File: src/rtl/dr_reg.sv
`default_nettype none
// ============================================================================
//  Module   : dr_reg
//  Purpose  : Parametrised JTAG data register with capture/shift master stage,
//             update slave stage, shift counter/overflow and update strobe.
//  Revision : 1.0  initial release
// ============================================================================
module dr_reg #(
    parameter int                WIDTH     = 8,
    parameter logic              LSB_FIRST = 1'b1,
    parameter logic [WIDTH-1:0]  UPD_RST   = '0,
    parameter int                CNT_W     = $clog2(WIDTH) + 1
) (
    input  logic             tck,
    input  logic             trst,
    input  logic             dr_shift,
    input  logic             dr_clock,
    input  logic             dr_upd,
    input  logic             mode,
    input  logic [WIDTH-1:0] datai,
    input  logic             seri,
    output logic [WIDTH-1:0] datao,
    output logic             sero,
    output logic             upd_stb,
    output logic [CNT_W-1:0] shift_cnt,
    output logic             shift_ovf
);

    localparam logic [CNT_W-1:0] c_cnt_max   = {CNT_W{1'b1}};
    localparam logic [CNT_W-1:0] c_cnt_width = CNT_W'(WIDTH);

    logic [WIDTH-1:0] r_master_q, w_master_d;
    logic [WIDTH-1:0] r_slave_q,  w_slave_d;
    logic [CNT_W-1:0] r_cnt_q,    w_cnt_d;
    logic             r_ovf_q,    w_ovf_d;
    logic             r_stb_q,    w_stb_d;
    logic [WIDTH-1:0] w_shifted;

    // Shift direction selects both the serial entry point and the tap feeding sero.
    generate
        if (LSB_FIRST) begin : g_lsb_first
            assign w_shifted = {seri, r_master_q[WIDTH-1:1]};
            assign sero      = r_master_q[0];
        end else begin : g_msb_first
            assign w_shifted = {r_master_q[WIDTH-2:0], seri};
            assign sero      = r_master_q[WIDTH-1];
        end
    endgenerate

    always_comb begin
        w_master_d = r_master_q;
        w_cnt_d    = r_cnt_q;
        w_ovf_d    = r_ovf_q;
        w_slave_d  = r_slave_q;
        w_stb_d    = dr_upd;
        if (dr_clock) begin
            if (!dr_shift) begin
                w_master_d = datai;
                w_cnt_d    = '0;
                w_ovf_d    = 1'b0;
            end else begin
                w_master_d = w_shifted;
                if (r_cnt_q != c_cnt_max) begin
                    w_cnt_d = r_cnt_q + 1'b1;
                end
                // Flag the shift that goes one past the register length.
                if (r_cnt_q == c_cnt_width) begin
                    w_ovf_d = 1'b1;
                end
            end
        end
        if (dr_upd) begin
            w_slave_d = r_master_q;
        end
    end

    always_ff @(posedge tck) begin
        if (trst) begin
            r_master_q <= '0;
            r_slave_q  <= UPD_RST;
            r_cnt_q    <= '0;
            r_ovf_q    <= 1'b0;
            r_stb_q    <= 1'b0;
        end else begin
            r_master_q <= w_master_d;
            r_slave_q  <= w_slave_d;
            r_cnt_q    <= w_cnt_d;
            r_ovf_q    <= w_ovf_d;
            r_stb_q    <= w_stb_d;
        end
    end

    assign datao     = mode ? r_slave_q : datai;
    assign upd_stb   = r_stb_q;
    assign shift_cnt = r_cnt_q;
    assign shift_ovf = r_ovf_q;

endmodule
`default_nettype wire
File: config.mk
export PLATFORM = asap7
export DESIGN_NAME = dr_reg
export DESIGN_NICKNAME = d
export VERILOG_FILES = /design/src/rtl/dr_reg.sv
export SDC_FILE = /design/constraint.sdc
export NUM_CORES = 1
export LEC_CHECK = 0
export ABC_CLOCK_PERIOD_IN_PS = 210
export BUFFER_PORTS_ARGS = -buffer_cell BUFx3_ASAP7_75t_R
export CORE_MARGIN = 1
export CORE_UTILIZATION = 53
export CORNER = TC
export DETAILED_ROUTE_END_ITERATION = 10
export GPL_TIMING_DRIVEN = 0
export MAX_ROUTING_LAYER = M5
export PLACE_DENSITY = 0.8
export SYNTH_ARGS = -nofsm -noshare
export SYNTH_HDL_FRONTEND = slang
export SYNTH_SLANG_ARGS = --single-unit
export TNS_END_PERCENT = 1
File: constraint.sdc
# times in ps, capacitances in fF
create_clock -name tck -period 210 [get_ports tck]
set_input_delay 10.5 -clock tck [delete_from_list [all_inputs] [get_ports tck]]
set_output_delay 10.5 -clock tck [all_outputs]
set_load 5 [all_outputs]
* Word level (Yosys, flattened, before mapping)
Index checks and enable logic that the tools add are counted.
** Word-level totals
- Logic and storage cells :: 18
- Latch bits :: 0
- Bits in read-only memories :: 0
- Input bits :: 15
- Register bits :: 22
- Memories kept :: 0
- Output and inout bits :: 15
- Memory bits (writable) :: 0
** Cells by class
- Add/subtract/negate cells :: 1
- Shift operators :: 0
- Eq/ne operators :: 4
- Multiply operators :: 0
- Divide/modulo/power cells :: 0
- $lt $le $gt $ge :: 0
- Multiplexer cells :: 6
- Reductions and logical operators :: 2
- Bitwise operators :: 0
** Operators by type and width (number)
- 8-bit two-way mux :: 2
- 4-bit two-way mux :: 2
- 4-bit by 1-bit adder with 4-bit output, second input constant :: 1
- 4-bit == test, second input constant :: 1
- 2-bit by 1-bit != test with 1-bit output, second input constant :: 2
- 4-bit != test, second input constant :: 1
- 2-bit AND reduction :: 2
- 1-bit two-way mux :: 2

* Longest topological paths before layout
Gate-level depths: netlist of run 1.
- Depth after elaboration :: 3
- Depth in mapped cells :: 5
- Depth with buffers taken out :: 4

* Worst setup path before layout of run 1
No wires, ideal clock.
- Kind :: register to register
- From :: reg r_cnt_q[2] (netlist: shift_cnt[2])
- To :: reg r_cnt_q[3] (netlist: shift_cnt[3])
- Data required time :: 190.0 ps
- Slack :: 32.6 ps
- Arrival :: 157.4 ps
- Period minus slack after synthesis :: 177.4 ps
- Setup time :: 20.0 ps
- Stages on the path, launching flop included :: 4
- Cell sequence :: DFFHQNx1 INVx1 AND4x1 OA21x2
** On the way
- Longest elaborated chain between the ends :: 3
** RTL lines
- start: declaration :: line 34 : logic [CNT_W-1:0] r_cnt_q, w_cnt_d;
- start signal: assignment :: line 87 : r_cnt_q <= w_cnt_d;
- 4-bit by 1-bit adder with 4-bit output or 4-bit != test (tied branches) :: line 64, 63
- 4-bit two-way mux or 2-bit by 1-bit != test with 1-bit output (tied branches)
- 4-bit two-way mux or 2-bit AND reduction (tied branches)
Several ways; a longest one is shown, not always the timed one. The select of a mux whose other input is x is not followed.
A chain may end at the register's enable or synchronous reset.

* Final worst setup path of run 1
- From :: reg r_slave_q[6]
- To :: out datao[6]
** On the way
- Longest elaborated chain between the ends :: 1
** RTL lines
- start: declaration :: line 33 : logic [WIDTH-1:0] r_slave_q, w_slave_d;
- start signal: assignment :: line 86 : r_slave_q <= w_slave_d;
- 8-bit two-way mux :: line 93 : assign datao = mode ? r_slave_q : datai;
- end: declaration :: line 22 : output logic [WIDTH-1:0] datao,
Every way passes these cells.

==> impl_results.md, run 1 <==
* Initial core utilization at 0.573
* Seq/Total Area, Yosys at 0.404
* Max rail drop VDD at 6.08 mV
* Inserted Clock Buffers at 3
* Worst EP required at 200 ps
* # Post-CTS Setup Buffers at 0
* Post-synthesis cell area at 15.9 um2
* DRC viols at 0
* Final worst clock skew at 3.93 ps
* Crit path cell chain: INVx1 -> AND2x2 -> AO21x1 -> BUFx3
* Die Width at 7.47 um
* Ranking of synthesized cells by area: DFFHQNx1 (40%), OA211x2 (12%), NAND2x1 (9.4%), AOI211x1 (7.7%), AO21x1 (6.1%)
* # setup viols final at 0
* 1st-iter DRT viols at 22
* Detailed Route WL at 294 um
* Nets at 180
* Cell Pwr Density at 12,300 mW/mm2
* Yosys cell types at 20
* Fillers at 156
* Worst setup EP type: primary output
* Syn Area/Cell at 0.129 um2
* Status: complete, no violations
* First-pass GRT wire length at 492 um
* Wire per inst at 1.46 um
* Worst path slowest cell: DFFHQNx1
* Largest stage delay, worst path at 57 ps
* Ys Warns at 1
* Via total after detailed routing at 1,178
* Post-Synthesis Cells at 123
* MaxCap Viol Count at 0
* Total GRT Usage at 0.0849
* Critical path arrival at 184 ps
* Share of cells above drive strength 1 at 0.497
* Number of global-route vias before repair at 1,185
* Kind of cell adding the most delay to the critical path: flip-flops
* Leakage at 17.3 nW
* Share of the synthesized area in the top cell type at 0.404
* Height of the chip at 7.47 um
* IO Count at 30
* H-Tree Depth at 1
* RSZ-0062 raised after global routing: no
* DRT antenna net count at 0
* Drt via density at 5.86
* CP Buf/Inv Count at 2
* Slew @ Worst Pin at 51.3 ps
* Grt total ovfl at 0
* Longest Clk Path Bufs at 2
* Achievable Freq at 5150 MHz
* Hold/Removal Path Class: in2reg
* Detailed Place HPWL at 241 um
* CTS root buf: BUFx2
* Fin crit period at 194 ps
* Final hold vios at 0
* Die footprint at 55.8 um2
* Crit start category: flop
* Relative slew slack at 0.840
* Final Util at 0.732
* Setup TNS at 0 ps
* # port buffers at 26
* DRT Pass-1 Iters at 2
* Clock transition at path regs at 36 ps
* Worst skew pair latency at 47 ps
* Core region area at 27.7 um2
* CTS tree: done
* Num Clock Sinks at 22
* N_diodes at 0
* Area Growth Syn to Fin at 27.7%
* Fin crit share at 0.925
* Final Max Slew Viols at 0
* Largest net degree at the start of global routing at 12
* Post-Syn Nets at 138
* Critical path class: reg2out
* Synth area leader: DFFHQNx1
* RD Place Congestion at 0.518
* Crit-path max FO at 2
* FF+latch count, synth at 22
* Number of core rows at 19
[cell families (layout without fill, tap and decap cells)]
| kind of cell | after synthesis | after routing | synth area share |
|---|---|---|---|
| AND/OR/NAND/NOR | 36 | 36 | 0.202 |
| buffers and inverters | 26 | 66 | 0.106 |
| flip-flops | 22 | 22 | 0.404 |
| AO/OA/AOI/OAI | 39 | 39 | 0.288 |
[worst register-to-register path, delay by kind of cell, from the launching register on]
kind            cells  stage delay [ps]
flops               1               75
compound gates      2               41
simple gates        2               45
[path summary, 6_finish.rpt]
check	slack (ps)	cells past startpoint	start	to
min	9	3	dr_upd	r_slave_q[5]
max reg2reg	42	4	shift_cnt[2]	shift_cnt[0]
min reg2reg	65	1	r_master_q[4]	r_master_q[4]
max	16	4	r_slave_q[6]	datao[6]
[state kept, by name (all words and copies together), names as in the netlist]
register and flops:
shift_ovf 1, r_master_q 8, upd_stb 1, shift_cnt 4
r_slave_q 8
[cells in the mapped netlist]
cell	n
DFFHQNx1	22
NAND2x1	17
OA211x2	16
INVx1	15
AO21x1	11
AND2x2	10
AOI211x1	7
OA21x2	4
AND3x1	3
BUFx2	3
BUFx3	3
INVx2	3
NOR2x1	2
AND4x1	1
AND5x1	1
BUFx12f	1
INVx5	1
OAI21x1	1
OR3x1	1
OR4x1	1
[layer usage]
layer | global-route usage | up-vias | wire (um)
M1 | - | 496 | -
M2 | 0.129 | 598 | 109
M3 | 0.136 | 52 | 139
M4 | 0.0188 | 32 | 17
M5 | 0.0333 | 0 | 28
M6 | - | 0 | 0
M7 | - | - | 0
[layout make-up]
class / count / area (um2) / share of cell area
Multi-Input combinational cell: 75 / 7.79 / 0.384
Sequential cell: 22 / 6.42 / 0.316
Timing Repair Buffer: 37 / 3.08 / 0.152
Tap cell: 38 / 1.11 / 0.0546
Inverter: 19 / 0.933 / 0.0460
Buffer: 7 / 0.744 / 0.0367
Clock buffer: 3 / 0.219 / 0.0108
[power by group]
part	leakage [nW]	total [mW]	switching [mW]	internal, mW
clock	0.205	0.0505	0.0355	0.0150
sequential	4.95	0.136	0.00552	0.131
combinational	12.1	0.0627	0.0311	0.0316
[through the flow]
stage | worst slack (ps) | power (mW) | instances | hold slack [ps] | cell area [um2]
floorplan | 32.6 | 0.183 | 123 | 30.1 | 15.9
global placement | 44.4 | 0.200 | 187 | 35.6 | 19.3
detailed placement | 41.8 | 0.200 | 187 | 35.9 | 19.3
CTS | 15.9 | 0.250 | 200 | 0.0965 | 20.2
global route | 9.25 | 0.256 | 201 | 7.48 | 20.3
finish | 15.7 | 0.249 | 201 | 9.28 | 20.3
[placed cells by master (no fill, tap or decap), drive strengths merged]
master	count
OA21	4
DFFHQN	22
OR4	1
AND4	1
OR3	1
NAND2	17
AND5	1
AO21	11
INV	19
NOR2	2
OA211	16
OAI21	1
AOI211	7
AND3	3
BUF	47
AND2	10
[timing repair]
item                      in CTS  in global routing
hold buffers                  10                  1
gates resized for setup        0                  0
hold endpoints to repair       7                  1
Power figures use the tool's default switching activity.
==> run 2: changes to the inputs <==
==> constraint.sdc (replaced) <==
# times in ps, capacitances in fF
create_clock -name tck -period 210 [get_ports tck]
set_input_delay 31.5 -clock tck [delete_from_list [all_inputs] [get_ports tck]]
set_output_delay 31.5 -clock tck [all_outputs]
set_load 5 [all_outputs]
==> impl_results.md, run 2 (synthesis gave the netlist of run 1 again) <==
* Total power at 0.246 mW (-1.4%)
* Height of the chip at 7.47 um (unchanged)
* Multi-input logic area at 7.79 um2 (unchanged)
* Fin crit share at 1.02 (+0.0976)
* MaxCap Viol Count at 0 (unchanged)
* Share of cells above drive strength 1 at 0.464 (-0.0329)
* Wire per inst at 1.49 um (+1.7%)
* Inserted Clock Buffers at 3 (unchanged)
* Post-cts sizing count at 0 (unchanged)
* Final hold vios at 0 (unchanged)
* Critical path class: reg2out
* Power share of the sequential group at 0.554 (+0.008)
* Design area at 19.6 um2 (-3.6%)
* Worst setup EP type: primary output
* Detailed Place HPWL at 241 um (unchanged)
* N_diodes at 0 (unchanged)
* Achievable Freq at 4660 MHz (-9.5%)
* Drt via density at 5.97 (+1.8%)
* Worst r2r src: shift_cnt[2]
* Worst EP required at 179 ps (-21 ps)
* Detailed Route WL at 284 um (-3.4%)
* Longest Clk Path Bufs at 2 (unchanged)
* # Post-CTS Setup Buffers at 0 (unchanged)
* Number of global-route vias before repair at 1,135 (-4.2%)
* DRT Pass-1 Iters at 2 (unchanged)
* Worst Setup SP: r_slave_q[6]
* Core region area at 27.7 um2 (unchanged)
* CTS root buf: BUFx2
* Via total after detailed routing at 1,140 (-3.2%)
* Final Max Slew Viols at 0 (unchanged)
* 1st-iter DRT viols at 23 (+4.5%)
* Max rail drop VDD at 5.88 mV (-3.4%)
* M3 Routed Length at 135 um (-2.9%)
* Fin crit period at 215 ps (+20.5 ps)
* Initial core utilization at 0.573 (unchanged)
* Reg2reg end: shift_cnt[0]
* Cell Pwr Density at 12,600 mW/mm2 (+2.2%)
* DRC viols at 0 (unchanged)
* Area Growth Syn to Fin at 23.1%
* CTS tree: done
* Relative slew slack at 0.837 (-0.00251)
* Post-Layout Cell Count at 191 (-5.0%)
* Placed cell count at 187 (unchanged)
* Min-delay src: dr_clock
* Hold/Removal Path Class: in2reg
* Nets at 170 (-5.6%)
* Slew @ Worst Pin at 52.1 ps (+0.803 ps)
* Logic pwr share at 0.241 (-0.011)
* Total GRT Usage at 0.0826 (-0.00230)
* Num Clock Sinks at 22 (unchanged)
* Dpl cell area at 19.3 um2 (unchanged)
* Sw frac at 0.289 (about the same)
* # setup viols final at 8 (+8)
* H-Tree Depth at 1 (unchanged)
* Critical path arrival at 183 ps (about the same)
* R2r setup slk at 42 ps (about the same)
* DRT antenna net count at 0 (unchanged)
* Clock network fraction of design power at 0.205 (+0.003)
* Die footprint at 55.8 um2 (unchanged)
* M4 wire length at 16 um (-5.9%)
* Grt total ovfl at 0 (unchanged)
* Commonest non-fill, non-tap cell in the layout: BUFx3
* NetSw at 0.0710 mW (-1.5%)
* R2R cell count at 4 (unchanged)
* Top layer used by detailed routing: M5
* Crit start category: flop
* # port buffers at 26 (unchanged)
* Status: finished with violations
* Die Width at 7.47 um (unchanged)
* Failing checks: negative setup slack
* RSZ-0062 raised after global routing: yes
* Fillers at 163 (+4.5%)
* Clock transition at path regs at 35 ps (about the same)
* Number of core rows at 19 (unchanged)
* Final Util at 0.706 (-0.0263)
* CP endpoint: datao[6]
* RD Place Congestion at 0.518 (unchanged)
* IO Count at 30 (unchanged)
* DRT M2 WL at 106 um (-2.8%)
* Final worst slack at -4.82 ps (-20.5 ps)
* Pint at 0.175 mW (-1.4%)
* Most frequent cells in the layout: BUFx3 (29), DFFHQNx1 (22), NAND2x1 (17)
* Leakage at 16.6 nW (-4.1%)
* Largest net degree at the start of global routing at 12 (unchanged)
* Crit-path max FO at 2 (unchanged)
* Worst skew pair latency at 46 ps (about the same)
* Final worst clock skew at 3.55 ps (-0.383 ps)
* First-pass GRT wire length at 480 um (-2.4%)
* Total area of sequential cells at 6.42 um2 (unchanged)
[run 2: repair_timing]
item / 4_1_cts / 5_1_grt
setup endpoints to repair: 8 / 8
hold buffers: 1 / 0
endpoints found under the hold margin: 2 / 0
pin swaps: 0 / 0
[run 2: critical path, stage by stage (launching register included)]
cell,delay (ps)
DFFHQNx1,57
INVx1,12
AND2x2,21
AO21x1,22
BUFx3,24
[run 2: worst min-delay path by stage]
| stage | to | cells past startpoint |
|---|---|---|
| 6_report | r_master_q[4] | 3 |
| 5_1_grt | r_master_q[4] | 3 |
| 4_1_cts | r_master_q[4] | 3 |
| 3_5_place_dp | r_master_q[1] | 2 |
| 3_3_place_gp | r_master_q[4] | 2 |
| 2_1_floorplan | r_master_q[4] | 2 |
[run 2: layout make-up]
type / count / share of cell area
tap: 38 / 0.0567
buffer: 7 / 0.0380
sequential: 22 / 0.328
clock buffer: 3 / 0.0112
inverter: 19 / 0.0477
multi-input combinational: 75 / 0.398
timing repair buffer: 27 / 0.120
[run 2: power by group through the flow]
| stage | combinational (mW) | sequential [mW] | clock, mW |
|---|---|---|---|
| finish | 0.0593 | 0.136 | 0.0504 |
| detailed placement | 0.0591 | 0.141 | 0 |
| CTS | 0.0596 | 0.136 | 0.0510 |
| global route | 0.0617 | 0.136 | 0.0542 |
| floorplan | 0.0423 | 0.140 | 0 |
| global placement | 0.0587 | 0.141 | 0 |
[run 2: through the flow]
step           hold slack (ps)  setup WS [ps]  TNS [ps]
2_1_floorplan             51.1           32.6         0
3_3_place_gp              56.6           37.9         0
3_5_place_dp              56.9           37.2         0
4_1_cts                   14.7          -5.11     -30.4
5_1_grt                   14.8          -11.8     -75.8
6_report                  15.9          -4.82     -23.8
[run 2: layer usage]
| metal | vias up | global-route usage |
|---|---|---|
| M5 | 0 | 0.0325 |
| M6 | 0 | - |
| M4 | 32 | 0.0174 |
| M1 | 476 | - |
| M7 | - | - |
| M2 | 577 | 0.130 |
| M3 | 55 | 0.130 |
